This run uses the ASAP7 PDK with modified .lib files. The gates' delay, capacitance and power values were changed, so the results differ from those of the original ASAP7. The other PDK files (.lef, .gds, wire RC) are unchanged.

### config.mk
export PLATFORM = asap7
export DESIGN_NAME = dpssram_stream_reader
export DESIGN_NICKNAME = d
export VERILOG_FILES = /design/src/rtl/dpssram_stream_reader.sv
export SDC_FILE = /design/constraint.sdc
export NUM_CORES = 1
export LEC_CHECK = 0
export ABC_AREA = 0
export BUFFER_PORTS_ARGS = -buffer_cell BUFx3_ASAP7_75t_R
export CAP_MARGIN = 30
export CORE_MARGIN = 0.5
export CORE_UTILIZATION = 55
export CORNER = TC
export DETAILED_ROUTE_END_ITERATION = 8
export PLACE_DENSITY_LB_ADDON = 0.25
export SLEW_MARGIN = 15
export SYNTH_ARGS = -nofsm -noshare
export SYNTH_HDL_FRONTEND = slang
export SYNTH_SLANG_ARGS = --single-unit
export TC_NLDM_LIB_FILES = /design/modified/asap7sc7p5t_AO_RVT_TT_nldm_211120.lib /design/modified/asap7sc7p5t_INVBUF_RVT_TT_nldm_220122.lib /design/modified/asap7sc7p5t_OA_RVT_TT_nldm_211120.lib /design/modified/asap7sc7p5t_SIMPLE_RVT_TT_nldm_211120.lib /design/modified/asap7sc7p5t_SEQ_RVT_TT_nldm_220123.lib
### constraint.sdc
# times in ps, capacitances in fF
create_clock -name clk_i -period 550 [get_ports clk_i]
set_input_delay 27.5 -clock clk_i [delete_from_list [all_inputs] [get_ports clk_i]]
set_output_delay 27.5 -clock clk_i [all_outputs]
set_load 5 [all_outputs]
### src/rtl/dpssram_stream_reader.sv
// dpssram_stream_reader
// ---------------------
// Read engine for the user port (port B) of the wbgen2 dual-port SRAM. A start
// command walks a contiguous, wrap-around address range. The engine absorbs the
// RAM's one-cycle read latency through a 4-entry FIFO and presents the words as
// a valid/ready stream, with a marker on the last beat.
//
// Ports
//   clk_i        single clock; the RAM user-port clock is tied to it
//   rst_i        synchronous reset, active-high
//   start_i      start command, sampled only in IDLE
//   base_i       first word address, captured with start_i
//   len_i        word count 0..2^g_addr_width, captured with start_i
//   busy_o       transfer in progress
//   done_o       one-cycle completion pulse
//   ram_addr_o   RAM port-B address
//   ram_rd_o     RAM port-B read strobe
//   ram_data_i   RAM port-B read data, valid the cycle after ram_rd_o
//   src_valid_o  stream word valid
//   src_data_o   stream word (FIFO head)
//   src_last_o   final word of the transfer
//   src_ready_i  downstream accept
module dpssram_stream_reader #(
  parameter int g_data_width = 32,
  parameter int g_addr_width = 10
) (
  input  logic                    clk_i,
  input  logic                    rst_i,
  input  logic                    start_i,
  input  logic [g_addr_width-1:0] base_i,
  input  logic [g_addr_width:0]   len_i,
  output logic                    busy_o,
  output logic                    done_o,
  output logic [g_addr_width-1:0] ram_addr_o,
  output logic                    ram_rd_o,
  input  logic [g_data_width-1:0] ram_data_i,
  output logic                    src_valid_o,
  output logic [g_data_width-1:0] src_data_o,
  output logic                    src_last_o,
  input  logic                    src_ready_i
);

  typedef enum logic [1:0] {
    ST_IDLE = 2'd0,
    ST_RUN  = 2'd1,
    ST_DONE = 2'd2
  } state_t;

  localparam logic [g_addr_width-1:0] ADDR_ONE = {{(g_addr_width-1){1'b0}}, 1'b1};
  localparam logic [g_addr_width:0]   LEN_ONE  = {{g_addr_width{1'b0}}, 1'b1};
  localparam logic [g_addr_width:0]   LEN_ZERO = {(g_addr_width+1){1'b0}};

  state_t                  r_state;
  logic                    r_rd;          // read strobe driven to the RAM
  logic                    r_rd_d;        // RAM data for the previous strobe is on ram_data_i
  logic [g_addr_width-1:0] r_addr;        // address of the most recently issued read
  logic [g_addr_width:0]   r_issue_left;  // reads still to be issued
  logic [g_addr_width:0]   r_beat_left;   // beats still to be delivered
  logic [g_data_width-1:0] r_fifo [4];
  logic [1:0]              r_wptr;
  logic [1:0]              r_rptr;
  logic [2:0]              r_count;

  state_t                  w_state_nxt;
  logic                    w_rd_nxt;
  logic [g_addr_width-1:0] w_addr_nxt;
  logic [g_addr_width:0]   w_issue_nxt;
  logic [g_addr_width:0]   w_beat_nxt;
  logic                    w_valid;
  logic                    w_push;
  logic                    w_pop;
  logic [3:0]              w_occupancy;
  logic                    w_can_issue;

  assign w_valid = (r_count != 3'd0);
  assign w_push  = r_rd_d;
  assign w_pop   = w_valid & src_ready_i;

  // Buffered words plus reads still in the RAM pipeline. Using the registered
  // FIFO count (not the pop) keeps src_ready_i out of the read-issue path.
  assign w_occupancy = {1'b0, r_count} + {3'b000, r_rd} + {3'b000, r_rd_d};
  assign w_can_issue = (r_issue_left != LEN_ZERO) && (w_occupancy < 4'd4);

  // Next-state and next datapath values for the transfer controller
  always_comb begin
    w_state_nxt = r_state;
    w_rd_nxt    = 1'b0;
    w_addr_nxt  = r_addr;
    w_issue_nxt = r_issue_left;
    w_beat_nxt  = r_beat_left;
    case (r_state)
      ST_IDLE: begin
        if (start_i) begin
          if (len_i != LEN_ZERO) begin
            // First read goes out at base in the very next cycle.
            w_state_nxt = ST_RUN;
            w_rd_nxt    = 1'b1;
            w_addr_nxt  = base_i;
            w_issue_nxt = len_i - LEN_ONE;
            w_beat_nxt  = len_i;
          end else begin
            w_state_nxt = ST_DONE;
          end
        end else begin
          w_state_nxt = ST_IDLE;
        end
      end
      ST_RUN: begin
        if (w_can_issue) begin
          w_rd_nxt    = 1'b1;
          w_addr_nxt  = r_addr + ADDR_ONE;  // wraps naturally at 2^g_addr_width
          w_issue_nxt = r_issue_left - LEN_ONE;
        end else begin
          w_rd_nxt = 1'b0;
        end
        if (w_pop) begin
          w_beat_nxt = r_beat_left - LEN_ONE;
          if (r_beat_left == LEN_ONE) begin
            w_state_nxt = ST_DONE;
          end else begin
            w_state_nxt = ST_RUN;
          end
        end else begin
          w_beat_nxt = r_beat_left;
        end
      end
      ST_DONE: begin
        w_state_nxt = ST_IDLE;
      end
      default: begin
        w_state_nxt = ST_IDLE;
      end
    endcase
  end

  // Controller state, read strobe/address and transfer counters
  always_ff @(posedge clk_i) begin
    if (rst_i) begin
      r_state      <= ST_IDLE;
      r_rd         <= 1'b0;
      r_rd_d       <= 1'b0;
      r_addr       <= {g_addr_width{1'b0}};
      r_issue_left <= LEN_ZERO;
      r_beat_left  <= LEN_ZERO;
    end else begin
      r_state      <= w_state_nxt;
      r_rd         <= w_rd_nxt;
      r_rd_d       <= r_rd;
      r_addr       <= w_addr_nxt;
      r_issue_left <= w_issue_nxt;
      r_beat_left  <= w_beat_nxt;
    end
  end

  // FIFO pointers and occupancy; reset flushes whatever was buffered
  always_ff @(posedge clk_i) begin
    if (rst_i) begin
      r_wptr  <= 2'd0;
      r_rptr  <= 2'd0;
      r_count <= 3'd0;
    end else begin
      if (w_push) begin
        r_wptr <= r_wptr + 2'd1;
      end
      if (w_pop) begin
        r_rptr <= r_rptr + 2'd1;
      end
      case ({w_push, w_pop})
        2'b10:   r_count <= r_count + 3'd1;
        2'b01:   r_count <= r_count - 3'd1;
        default: r_count <= r_count;
      endcase
    end
  end

  // FIFO storage; contents are only visible through the valid-gated head
  always_ff @(posedge clk_i) begin
    if (w_push) begin
      r_fifo[r_wptr] <= ram_data_i;
    end
  end

  assign busy_o      = (r_state == ST_RUN);
  assign done_o      = (r_state == ST_DONE);
  assign ram_rd_o    = r_rd;
  assign ram_addr_o  = r_addr;
  assign src_valid_o = w_valid;
  assign src_data_o  = w_valid ? r_fifo[r_rptr] : {g_data_width{1'b0}};
  // Beats leave in order, so the head is the last word exactly when one remains.
  assign src_last_o  = w_valid && (r_beat_left == LEN_ONE);

endmodule

### asap7_excerpts/config.mk
# From asap7/config.mk (excerpt)
# A value set with ?= is a default, which the design's own settings replace.
export DONT_USE_CELLS          = *x1p*_ASAP7* *xp*_ASAP7*
export DONT_USE_CELLS          += SDF* ICG*
export PLACE_DENSITY ?= 0.60
export MIN_ROUTING_LAYER       ?= M2
export MIN_CLK_ROUTING_LAYER   ?= M4
export MAX_ROUTING_LAYER       ?= M7
### asap7_excerpts/tech.lef
# From asap7/lef/asap7_tech_1x_201209.lef (excerpt)
LAYER M1
  TYPE ROUTING ;
  DIRECTION VERTICAL ;
  PITCH 0.036 ;
  WIDTH 0.018 ;
END M1
LAYER M2
  TYPE ROUTING ;
  DIRECTION HORIZONTAL ;
  WIDTH 0.018 ;
  PITCH 0.045 0.036 ;
END M2
LAYER M3
  TYPE ROUTING ;
  DIRECTION VERTICAL ;
  PITCH 0.036 ;
  WIDTH 0.018 ;
END M3
LAYER M4
  TYPE ROUTING ;
  DIRECTION HORIZONTAL ;
  PITCH 0.048 ;
  WIDTH 0.024 ;
END M4
LAYER M5
  TYPE ROUTING ;
  DIRECTION VERTICAL ;
  PITCH 0.048 ;
  WIDTH 0.024 ;
END M5
LAYER M6
  TYPE ROUTING ;
  DIRECTION HORIZONTAL ;
  PITCH 0.064 ;
  WIDTH 0.032 ;
END M6
LAYER M7
  TYPE ROUTING ;
  DIRECTION VERTICAL ;
  PITCH 0.064 ;
  WIDTH 0.032 ;
  TYPE ROUTING ;
  DIRECTION VERTICAL ;
END M7
# From asap7/lef/asap7sc7p5t_28_R_1x_220121a.lef (excerpt)
SITE asap7sc7p5t
  CLASS CORE ;
  SIZE 0.054 BY 0.270 ;
END asap7sc7p5t
### asap7_excerpts/setRC.tcl
# From asap7/setRC.tcl (excerpt)
# kohm/um and fF/um, for estimates until the routed wires are extracted.
set_layer_rc -layer M2 -resistance 4.62311E-02 -capacitance 1.84542E-01
set_layer_rc -layer M3 -resistance 3.63251E-02 -capacitance 1.53955E-01
set_layer_rc -layer M4 -resistance 2.03083E-02 -capacitance 1.89434E-01
set_layer_rc -layer M5 -resistance 1.93005E-02 -capacitance 1.71593E-01
set_layer_rc -layer M6 -resistance 1.18619E-02 -capacitance 1.76146E-01
set_layer_rc -layer M7 -resistance 1.25311E-02 -capacitance 1.47030E-01
set_wire_rc -signal -resistance 3.23151E-02 -capacitance 1.73323E-01
set_wire_rc -clock -resistance 5.13971E-02 -capacitance 1.44549E-01
### asap7_excerpts/modified/cells.lib
/* Modified .lib (not the original ASAP7 values) */
/* An excerpt, not the whole library; the values are the modified ones that the flow read. It holds,
   for a selection of cell families, the type with the most total area after synthesis. It also
   covers part of the worst setup path after synthesis. Delay tables are given for some arcs of that
   path, cut to the rows and columns near its slews and loads. Of an arc's conditions, only those
   that set its delay on the path are kept. Further tables are examples, with their first few index
   points only. Units and nominal conditions, the same in each file, are given once. Other cells,
   attributes and tables are omitted. */
/* /design/modified/asap7sc7p5t_AO_RVT_TT_nldm_211120.lib (modified) */
library (asap7sc7p5t_AO_RVT_TT_nldm_211120) {
  delay_model : table_lookup;
  capacitive_load_unit (1,ff);
  leakage_power_unit : "1pW";
  time_unit : "1ps";
  voltage_unit : "1V";
  input_threshold_pct_fall : 50;
  input_threshold_pct_rise : 50;
  nom_voltage : 0.7;
  output_threshold_pct_fall : 50;
  output_threshold_pct_rise : 50;
  slew_lower_threshold_pct_fall : 10;
  slew_lower_threshold_pct_rise : 10;
  slew_upper_threshold_pct_fall : 90;
  slew_upper_threshold_pct_rise : 90;
  lu_table_template (delay_template_7x7_x1) {
    variable_1 : input_net_transition;
    variable_2 : total_output_net_capacitance;
  }
  power_lut_template (power_template_7x7_x1) {
    variable_1 : input_transition_time;
    variable_2 : total_output_net_capacitance;
  }
  cell (AO21x1_ASAP7_75t_R) {
    area : 0.08748;
    leakage_power () {
      value : 229.319;
    }
    pin (Y) {
      direction : output;
      function : "(A1 * A2) + (B)";
      internal_power () {
        related_pin : "B";
        when : "(!A1 * !A2)";
        rise_power (power_template_7x7_x1) {
          index_1 ("5, 10, 20");
          index_2 ("0.72, 1.44");
          values ( \
            "0.0707504, 0.0735882", \
            "0.0678384, 0.0705159", \
            "0.0649852, 0.0672418" \
          );
        }
      }
    }
    pin (A1) {
      direction : input;
      capacitance : 0.572706;
    }
    pin (A2) {
      direction : input;
      capacitance : 0.587121;
    }
    pin (B) {
      direction : input;
      capacitance : 0.587859;
    }
  }
  cell (AO22x1_ASAP7_75t_R) {
    area : 0.13122;
    pin (Y) {
      direction : output;
      function : "(A1 * A2) + (B1 * B2)";
      timing () {
        related_pin : "A2";
        timing_sense : positive_unate;
        timing_type : combinational;
        when : "(A1 * !B1 * B2)";
        cell_rise (delay_template_7x7_x1) {
          index_1 ("20, 40");
          index_2 ("0.72, 1.44");
          values ( \
            "49.0722, 55.8375", \
            "59.4694, 66.3311" \
          );
        }
      }
    }
    pin (A1) {
      direction : input;
      capacitance : 0.384485;
    }
    pin (A2) {
      direction : input;
      capacitance : 0.420833;
    }
    pin (B1) {
      direction : input;
      capacitance : 0.40884;
    }
    pin (B2) {
      direction : input;
      capacitance : 0.436145;
    }
  }
}
/* /design/modified/asap7sc7p5t_INVBUF_RVT_TT_nldm_220122.lib (modified) */
library (asap7sc7p5t_INVBUF_RVT_TT_nldm_211120) {
  lu_table_template (delay_template_7x7_x1) {
    variable_1 : input_net_transition;
    variable_2 : total_output_net_capacitance;
  }
  cell (BUFx2_ASAP7_75t_R) {
    area : 0.0729;
    leakage_power () {
      value : 185.539;
    }
    pin (Y) {
      direction : output;
      function : "A";
    }
    pin (A) {
      direction : input;
      capacitance : 0.390024;
    }
  }
  cell (BUFx3_ASAP7_75t_R) {
    area : 0.08748;
    pin (Y) {
      direction : output;
      function : "A";
      timing () {
        related_pin : "A";
        timing_sense : positive_unate;
        timing_type : combinational;
        cell_rise (delay_template_7x7_x1) {
          index_1 ("10, 20, 40, 80");
          index_2 ("2.88, 5.76, 11.52");
          values ( \
            "28.6696, 34.871, 46.4617", \
            "33.4728, 39.6327, 51.099", \
            "41.2614, 47.5244, 59.1352", \
            "51.8294, 58.1504, 69.7702" \
          );
        }
      }
    }
    pin (A) {
      direction : input;
      capacitance : 0.459601;
    }
  }
  cell (INVx1_ASAP7_75t_R) {
    area : 0.04374;
    leakage_power () {
      value : 95.1554;
    }
    pin (Y) {
      direction : output;
      function : "!A";
    }
    pin (A) {
      direction : input;
      capacitance : 0.545537;
    }
  }
  cell (INVx2_ASAP7_75t_R) {
    area : 0.05832;
    pin (Y) {
      direction : output;
      function : "!A";
      timing () {
        related_pin : "A";
        timing_sense : negative_unate;
        timing_type : combinational;
        cell_rise (delay_template_7x7_x1) {
          index_1 ("40, 80");
          index_2 ("1.44, 2.88");
          values ( \
            "23.6416, 31.9328", \
            "31.8396, 43.3157" \
          );
        }
      }
    }
    pin (A) {
      direction : input;
      capacitance : 1.04967;
    }
  }
}
/* /design/modified/asap7sc7p5t_OA_RVT_TT_nldm_211120.lib (modified) */
library (asap7sc7p5t_OA_RVT_TT_nldm_211120) {
  lu_table_template (delay_template_7x7_x1) {
    variable_1 : input_net_transition;
    variable_2 : total_output_net_capacitance;
  }
  cell (OA211x2_ASAP7_75t_R) {
    area : 0.11664;
    leakage_power () {
      value : 190.135;
    }
    pin (Y) {
      direction : output;
      function : "(A1 * B * C) + (A2 * B * C)";
      timing () {
        related_pin : "B";
        timing_sense : positive_unate;
        timing_type : combinational;
        when : "(A1 * !A2 * C)";
        cell_rise (delay_template_7x7_x1) {
          index_1 ("10, 20, 40");
          index_2 ("1.44, 2.88, 5.76, 11.52");
          values ( \
            "43.3658, 49.7445, 60.405, 79.2211", \
            "47.0492, 53.4248, 64.0748, 82.8985", \
            "54.3238, 60.5819, 71.2926, 90.1505" \
          );
        }
      }
    }
    pin (A1) {
      direction : input;
      capacitance : 0.375831;
    }
    pin (A2) {
      direction : input;
      capacitance : 0.398019;
    }
    pin (B) {
      direction : input;
      capacitance : 0.303235;
    }
    pin (C) {
      direction : input;
      capacitance : 0.31143;
    }
  }
}
/* /design/modified/asap7sc7p5t_SIMPLE_RVT_TT_nldm_211120.lib (modified) */
library (asap7sc7p5t_SIMPLE_RVT_TT_nldm_211120) {
  lu_table_template (delay_template_7x7_x1) {
    variable_1 : input_net_transition;
    variable_2 : total_output_net_capacitance;
  }
  power_lut_template (power_template_7x7_x1) {
    variable_1 : input_transition_time;
    variable_2 : total_output_net_capacitance;
  }
  cell (AND2x2_ASAP7_75t_R) {
    area : 0.08748;
    leakage_power () {
      value : 199.215;
    }
    pin (Y) {
      direction : output;
      function : "(A * B)";
    }
    pin (A) {
      direction : input;
      capacitance : 0.454326;
    }
    pin (B) {
      direction : input;
      capacitance : 0.494743;
    }
  }
  cell (AND4x1_ASAP7_75t_R) {
    area : 0.10206;
    pin (Y) {
      direction : output;
      function : "(A * B * C * D)";
      timing () {
        related_pin : "D";
        timing_sense : positive_unate;
        timing_type : combinational;
        cell_rise (delay_template_7x7_x1) {
          index_1 ("20, 40");
          index_2 ("1.44, 2.88");
          values ( \
            "53.5887, 63.9137", \
            "57.5192, 67.8802" \
          );
        }
      }
    }
    pin (A) {
      direction : input;
      capacitance : 0.558943;
    }
    pin (B) {
      direction : input;
      capacitance : 0.51937;
    }
    pin (C) {
      direction : input;
      capacitance : 0.516346;
    }
    pin (D) {
      direction : input;
      capacitance : 0.533712;
    }
  }
  cell (NAND2x1_ASAP7_75t_R) {
    area : 0.08748;
    leakage_power () {
      value : 84.849;
    }
    pin (Y) {
      direction : output;
      function : "(!A) + (!B)";
      timing () {
        related_pin : "A";
        timing_sense : negative_unate;
        timing_type : combinational;
        cell_rise (delay_template_7x7_x1) {
          index_1 ("5, 10");
          index_2 ("0.72, 1.44, 2.88");
          values ( \
            "15.3581, 19.7451, 28.3017", \
            "17.8969, 22.4279, 30.956" \
          );
        }
      }
    }
    pin (A) {
      direction : input;
      capacitance : 0.802048;
    }
    pin (B) {
      direction : input;
      capacitance : 0.802168;
    }
  }
  cell (NOR2x1_ASAP7_75t_R) {
    area : 0.08748;
    leakage_power () {
      value : 137.866;
    }
    pin (Y) {
      direction : output;
      function : "(!A * !B)";
      timing () {
        related_pin : "A";
        timing_sense : negative_unate;
        timing_type : combinational;
        cell_rise (delay_template_7x7_x1) {
          index_1 ("5, 10, 20");
          index_2 ("0.72, 1.44");
          values ( \
            "18.7072, 24.3624", \
            "21.738, 27.4378", \
            "26.5499, 32.8923" \
          );
        }
      }
      internal_power () {
        related_pin : "B";
        rise_power (power_template_7x7_x1) {
          index_1 ("5, 10, 20");
          index_2 ("0.72, 1.44, 2.88");
          values ( \
            "0.132287, 0.13488, 0.136743", \
            "0.128093, 0.132082, 0.133189", \
            "0.125213, 0.127339, 0.129701" \
          );
        }
      }
    }
    pin (A) {
      direction : input;
      capacitance : 0.831129;
    }
    pin (B) {
      direction : input;
      capacitance : 0.844259;
    }
  }
  cell (OR3x1_ASAP7_75t_R) {
    area : 0.08748;
    leakage_power () {
      value : 120.52;
    }
    pin (Y) {
      direction : output;
      function : "(A) + (B) + (C)";
      timing () {
        related_pin : "A";
        timing_sense : positive_unate;
        timing_type : combinational;
        cell_rise (delay_template_7x7_x1) {
          index_1 ("5, 10, 20");
          index_2 ("0.72, 1.44, 2.88");
          values ( \
            "23.8154, 29.2933, 39.7035", \
            "26.8149, 32.2825, 42.709", \
            "31.9612, 37.442, 47.88" \
          );
        }
      }
    }
    pin (A) {
      direction : input;
      capacitance : 0.609254;
    }
    pin (B) {
      direction : input;
      capacitance : 0.569654;
    }
    pin (C) {
      direction : input;
      capacitance : 0.569948;
    }
  }
  cell (XNOR2x1_ASAP7_75t_R) {
    area : 0.17496;
    pin (Y) {
      direction : output;
      function : "(A * B) + (!A * !B)";
      timing () {
        related_pin : "A";
        timing_sense : positive_unate;
        timing_type : combinational;
        when : "B";
        cell_rise (delay_template_7x7_x1) {
          index_1 ("10, 20, 40");
          index_2 ("0.72, 1.44");
          values ( \
            "37.478, 41.2372", \
            "43.1428, 46.8831", \
            "52.5724, 56.6024" \
          );
        }
      }
    }
    pin (A) {
      direction : input;
      capacitance : 1.09408;
    }
    pin (B) {
      direction : input;
      capacitance : 1.09177;
    }
  }
  cell (XNOR2x2_ASAP7_75t_R) {
    area : 0.16038;
    leakage_power () {
      value : 364.267;
    }
    pin (Y) {
      direction : output;
      function : "(A * B) + (!A * !B)";
    }
    pin (A) {
      direction : input;
      capacitance : 0.700312;
    }
    pin (B) {
      direction : input;
      capacitance : 0.677051;
    }
  }
}
/* /design/modified/asap7sc7p5t_SEQ_RVT_TT_nldm_220123.lib (modified) */
library (asap7sc7p5t_SEQ_RVT_TT_nldm_220123) {
  lu_table_template (delay_template_7x7) {
    variable_1 : input_net_transition;
    variable_2 : total_output_net_capacitance;
  }
  power_lut_template (passive_power_template_7x1) {
    variable_1 : input_transition_time;
  }
  cell (DFFHQNx1_ASAP7_75t_R) {
    area : 0.2916;
    leakage_power () {
      value : 218.25;
    }
    pin (QN) {
      direction : output;
      function : "IQN";
      timing () {
        related_pin : "CLK";
        timing_sense : non_unate;
        timing_type : rising_edge;
        cell_fall (delay_template_7x7) {
          index_1 ("5, 10");
          index_2 ("2.88, 5.76");
          values ( \
            "88.4173, 107.057", \
            "91.0247, 109.665" \
          );
        }
      }
    }
    pin (CLK) {
      direction : input;
      capacitance : 0.389284;
      internal_power () {
        when : "(!D * !QN)";
        fall_power (passive_power_template_7x1) {
          index_1 ("5, 10, 20");
          values ( \
            "0.447593, 0.444916, 0.440315" \
          );
        }
      }
    }
    pin (D) {
      direction : input;
      capacitance : 0.458234;
    }
    ff (IQN,IQNN) {
      clocked_on : "CLK";
      next_state : "!D";
    }
  }
}
The following results are with the modified .lib, not the original.
* Word-level counts from Yosys, hierarchy flattened *
Memories as Yosys holds them, arrays and structs flattened. A register that Yosys moved wholly into a read port is not among the register bits.
Index checks and enable logic that the tools add are counted.

operators by class
  $add $sub $neg = 10
  magnitude comparators = 1
  equality and inequality tests = 9
  multiplexer cells = 27
  bitwise gates (word level) = 1
  reduce and logical (&&, ||, !) cells = 10

operators with widths
  cell                   count
  $mux 11                6
  $pmux 11 s2            2
  $sub 11x1->11 const B  3
  $mux 32                1
  $mux 10                3
  $reduce_bool 11->1     2
  $pmux 10 s2            1
  $mux 2                 6
  $eq 11x1->1 const B    1
  $add 10x1->10 const B  1
  $reduce_and 4->1       2
  $pmux 3 s2             1
  $mux 1                 5
  $add 2x1->2 const B    2
  $add 3x1->4            1
  $add 4x1->4            1
  $eq 2x1->1 const B     2
  $eq 2x2->1 const B     2
  $lt 4x3->1 const B     1
  $ne 2x1->1 const B     2
  $ne 2x2->1 const B     2
  $pmux 2 s2             1
  $reduce_bool 2->1      2
  $add 3x1->3 const B    1
  other kinds (6)        7

word-level totals
  register bits after elaboration = 43
  bits in writable memories = 128
  input bits = 57
  output and inout port bits = 47
  word-level logic and storage cells = 68
  memories kept = 1

memory list
  name    words  width  rd ports  clocked after Yosys merged registers in  wr ports  RTL line  RTL
  r_fifo  4      32     1         1                                        1         59        logic [g_data_width-1:0] r_fifo [4];

* Longest topological paths before layout *
  depth after elaboration = 6
  mapped depth = 9
  mapped depth without buffers = 7

* Least setup slack after synthesis *
No wires, ideal clock.

  path kind = register -> register
  start = register r_state[0]
  end = register r_issue_left[7]
  library setup time = 32.2 ps
  data arrival time = 469.4 ps
  required time = 517.8 ps
  path slack = 48.4 ps
  cell stages (with the launch flop) = 9
  buffers on the path = 2
  clock period less this slack = 501.6 ps
  cells stage by stage = DFFHQNx1 > INVx2 > BUFx3 > AND4x1 > OA211x2 > BUFx3 > OA211x2 > XNOR2x1 > AO22x1

between the ends
  word-level cells in the longest chain between the ends = 3
  elaborated cells between the ends (all ways) = 8
  those cells by class = eq/ne: 4; mux: 1; reduce/logical: 3

ends and longest elaborated chain
  what                                                       RTL line  RTL
  start: declaration                                         53        state_t r_state;
  start signal: assignment                                   146       r_state <= w_state_nxt;
  $eq 2x1->1 / $logic_not 2->1 (equally long branches)       91        case (r_state)
  $ne 2x1->1 (no source line), or another cell as far along  -
  $reduce_and 4->1 (no source line)                          -
  end signal: assignment                                     150       r_issue_left <= w_issue_nxt;
  end: declaration                                           57        logic [g_addr_width:0] r_issue_left;

Parallel ways exist; a longest one is shown, timed or not.
A chain may end at the register's enable or synchronous reset.

* Final worst setup path *
  start = register r_state[0]
  end = register r_beat_left[2]

between the ends
  word-level cells in the longest chain between the ends = 3
  elaborated cells between the ends (all ways) = 8
  those cells by class = eq/ne: 4; mux: 1; reduce/logical: 3

ends and longest elaborated chain
  what                                                       RTL line  RTL
  $eq 2x1->1 / $logic_not 2->1 (equally long branches)       91
  $ne 2x1->1 (no source line), or another cell as far along  -
  $reduce_and 4->1 (no source line)                          -
  end signal: assignment                                     151       r_beat_left <= w_beat_nxt;
  end: declaration                                           58        logic [g_addr_width:0] r_beat_left;

Parallel ways exist; a longest one is shown, timed or not.

* Cells and area after synthesis, for the excerpt's cell types *
cells by type
  cell              count  area (um^2)
  DFFHQNx1          173    50.447
  AO21x1            165    14.434
  NOR2x1            139    12.160
  OA211x2           75     8.748
  NAND2x1           78     6.823
  BUFx2             71     5.176
  INVx1             100    4.374
  AND2x2            21     1.837
  OR3x1             17     1.487
  AND4x1            12     1.225
  AO22x1            9      1.181
  XNOR2x2           5      0.802
  BUFx3             8      0.700
  XNOR2x1           1      0.175
  INVx2             2      0.117
  other types (23)  146    17.132
  total             1022   126.817

* Slew, load and delay along the worst setup path after synthesis *
No wires, ideal clock.

launch
  path kind = register -> register
  launch clock arrival = 0.0 ps

arc by arc
  cell      arc        transitions   input transition (ps)  load capacitance (fF)  arc delay (ps)
  DFFHQNx1  CLK to QN  rise to fall  0.0                    3.66                   90.8
  INVx2     A to Y     fall to rise  59.8                   1.96                   31.3
  BUFx3     A to Y     rise to rise  36.0                   5.58                   45.5
  AND4x1    D to Y     rise to rise  30.9                   1.79                   58.2
  OA211x2   A2 to Y    rise to rise  36.4                   0.46                   49.0
  BUFx3     A to Y     rise to rise  19.2                   4.49                   36.6
  OA211x2   B to Y     rise to rise  25.8                   3.10                   56.3
  XNOR2x1   A to Y     rise to rise  34.4                   0.42                   48.3
  AO22x1    A2 to Y    rise to rise  33.1                   0.46                   53.4

end of the path
  data arrival time = 469.4 ps
  required time = 517.8 ps
  path slack = 48.4 ps

The following results are with the modified .lib, not the original.
==> flow_summary_export.csv <==
group,metric,value,unit
outcome,status,"finished clean",
synth,ys_warn_count,1,
floorplanning,die_area,262,um2
synth,synthFlopType,"DFFHQNx1",
cells_and_area,drive_above_1_share,34.8,%
floorplanning,die_w,16.2,um
cts,insertion_delay,117,ps
synth,synth_common_cells,"173 x DFFHQNx1, 165 x AO21x1, 139 x NOR2x1, 100 x INVx1, 78 x NAND2x1",
setup_path,path_cells,"BUFx6f > AND3x1 > OA31x2 > AO21x1 > OA211x2 > AOI211x1 > BUFx2",
worst_hold_path,min_path_type,"in2reg",
cts,cts_tree,"done",
placed_design,dpl_cell_area,136,um2
setup_path,cp.depth,7,
grt,grtUsageTotal,10.9,%
routing,drt-m2-wl,963,um
cells_and_area,area_growth,16.3,%
synth,avgSynthCellArea,0.124,um2
setup_path,path_class,"reg2reg",
cts,cts_max_path_buffers,2,
timing,slew_violations,0,
setup_path,critPathMaxStageDelay,109,ps
floorplanning,die_h,16.2,um
grt,grt.overflow.total,0,
synth,yosys-top-cells-area,"DFFHQNx1 40%, AO21x1 11%, NOR2x1 9.6%, OA211x2 6.9%, NAND2x1 5.4%",
worst_hold_path,whs_path_depth,4,
power,p_leak,182,nW
cells_and_area,fillCellCount,1245,
timing,max_slew.worst_pin.slew,173,ps
routing,viasPerCell,6.97,
routing,m4_length,189,um
routing,vias,9013,
setup_path,reg2reg_slack,23,ps
placed_design,place.gp.congestion,0.541,
cts,cts_num_sinks,173,
routing,dr.pass1.iters,4,
power,power.density,7310,mW/mm2
timing,rsz0062_at_grt,"no",
synth,yosysTopAreaCell,"DFFHQNx1",
job,cap_violations,0,
grt,grt_max_degree,65,
setup_path,crit_arrival,630,ps
power,ir_drop,2.30,mV
timing,period_share,95.9,%
placed_design,io_buffers,103,
cts,clk_pin_slew,24,ps
synth,synth_cell_types,38,
synth,ys_seq_elements,173,
timing,hold_violations,0,
setup_path,endpoint_kind,"register",
routing,drt_iter0_drc,207,
cells_and_area,fin_cells,1294,
synth,seq_area_frac_synth,39.8,%
setup_path,required,652,ps
setup_path,cp_max_fo,14,
floorplanning,initial_core_util,55.5,%
placed_design,dp_hpwl,1440,um
timing,timing.setup.tns,0,ps
synth,synthesis.nets,1079,
cells_and_area,antenna_cells,0,
cells_and_area,nets,1227,
synth,postSynthCellCount,1022,
synth,synth.top_cell.area_share,39.8,%
routing,route.detailed.drc,0,
timing,finalHoldWorstSlack,7.50,ps
routing,drt.antenna.violating_nets,0,
cts,h-tree-depth,4,
synth,synthMostInstantiatedCell,"DFFHQNx1",
placed_design,dp.cells,1180,
setup_path,cp_slowest_cell,"OA211x2",
timing,fmax,1.90,GHz
cells_and_area,fin_area,147,um2
grt,grt_pass1_vias,8221,
timing,finalCriticalPeriod,527,ps
setup_path,crit_buf_inv,2,
setup_path,r2r_cells,7,
floorplanning,num_rows,56,
timing,slew_headroom,46.0,%
synth,syn_area,127,um2
routing,wl_m3,1110,um
setup_path,critPathLaunchType,"register",
synth,async_flop_share,0,%
cts,root_buffer,"BUFx4",
timing,setup_violations,0,
floorplanning,fp.coreArea,229,um2
routing,wl_per_cell,1.79,um
cts,numCtsBuffers,17,
timing,finalClockSkew,7.14,ps
floorplanning,boundaryPins,104,
grt,grt_first_pass_wirelength,3780,um
routing,routed_wl,2320,um
setup_path,critical_path.top_delay_family,"compound AO/OA/AOI/OAI gates",
## stage by stage
step                worst slack, ps  total power [mW]  utilization, %
CTS                            3.87              1.08            64.4
global placement               39.4             0.823            59.7
global route                   1.92              1.12            64.5
detailed placement             33.6             0.825            59.7
floorplan                      48.4             0.736               -
finish                         22.6              1.08            64.5
## power breakdown
part	switching, mW	internal (mW)
logic	0.204	0.191
registers	0.0485	0.378
clock network	0.123	0.133
## state kept, by name (all words and copies together) (netlist names), named ones only
register,flops
r_beat_left,11
r_count,3
r_fifo,128
r_issue_left,11
r_rd_d,1
r_rptr,2
r_state,2
r_wptr,2
ram_addr_o,10
ram_rd_o,1
## cells in the final DEF (no fill, tap or decap), types with 6 or more instances in the layout
cell / count
AND5x1: 6
AND3x1: 21
AOI21x1: 14
BUFx2: 82
OR3x1: 17
AND2x2: 21
AO22x1: 9
INVx3: 6
NAND2x1: 78
DFFHQNx1: 172
AND4x1: 12
BUFx10: 17
AOI211x1: 7
OA211x2: 75
OA21x2: 47
AO21x1: 165
BUFx3: 103
OAI21x1: 7
NOR2x1: 139
BUFx6f: 25
INVx1: 99
OR2x2: 6
## final timing paths
check                                     end               startpoint
setup / recovery  r_beat_left[2]$_SDFFE_PP0P_  r_state[0]$_SDFFE_PP0P_
hold / removal        r_fifo[0][17]$_DFFE_PP_           ram_data_i[17]
setup reg to reg  r_beat_left[2]$_SDFFE_PP0P_  r_state[0]$_SDFFE_PP0P_
hold reg to reg                      register   r_rptr[0]$_SDFFE_PP0P_
## repair_timing
| action | CTS | global route |
|---|---|---|
| endpoints found under the hold margin | 151 | 1 |
| hold buffers | 81 | 1 |
| setup buffers | 0 | 1 |
| resized for setup | 0 | 2 |
| endpoints found under the setup margin | 0 | 19 |
## metal layers
metal	share of wire (%)	GRT usage, %	vias up
M2	42	27.0	4746
M4	8.2	1.95	79
M5	2.2	2.69	0
M7	0	0	-
M3	48	21.6	437
M1	-	-	3751
M6	0	0	0
## cell families after synthesis
logic type	synth area share, %
buffers and inverters	8.52
AO/OA/AOI/OAI	28.4
flip-flops	39.8
XOR/XNOR	1.28
AND/OR/NAND/NOR	22.1
## worst register-to-register path, delay by kind of cell, from the launching register on
family,cells,stage delay (ps)
AO/OA/AOI/OAI,4,299
buffers and inverters,2,89
flip-flops,1,90
AND/OR/NAND/NOR,1,35
## final cells by class
cell class | instances | area [um2] | area share [%]
Multi-Input combinational cell | 665 | 65.6 | 44.5
Sequential cell | 173 | 50.5 | 34.2
Timing Repair Buffer | 211 | 18.8 | 12.8
Inverter | 102 | 4.51 | 3.05
Clock buffer | 19 | 3.60 | 2.44
Tap cell | 112 | 3.27 | 2.21
Clock inverter | 12 | 1.24 | 0.840
(Power assumes the default switching activity.)
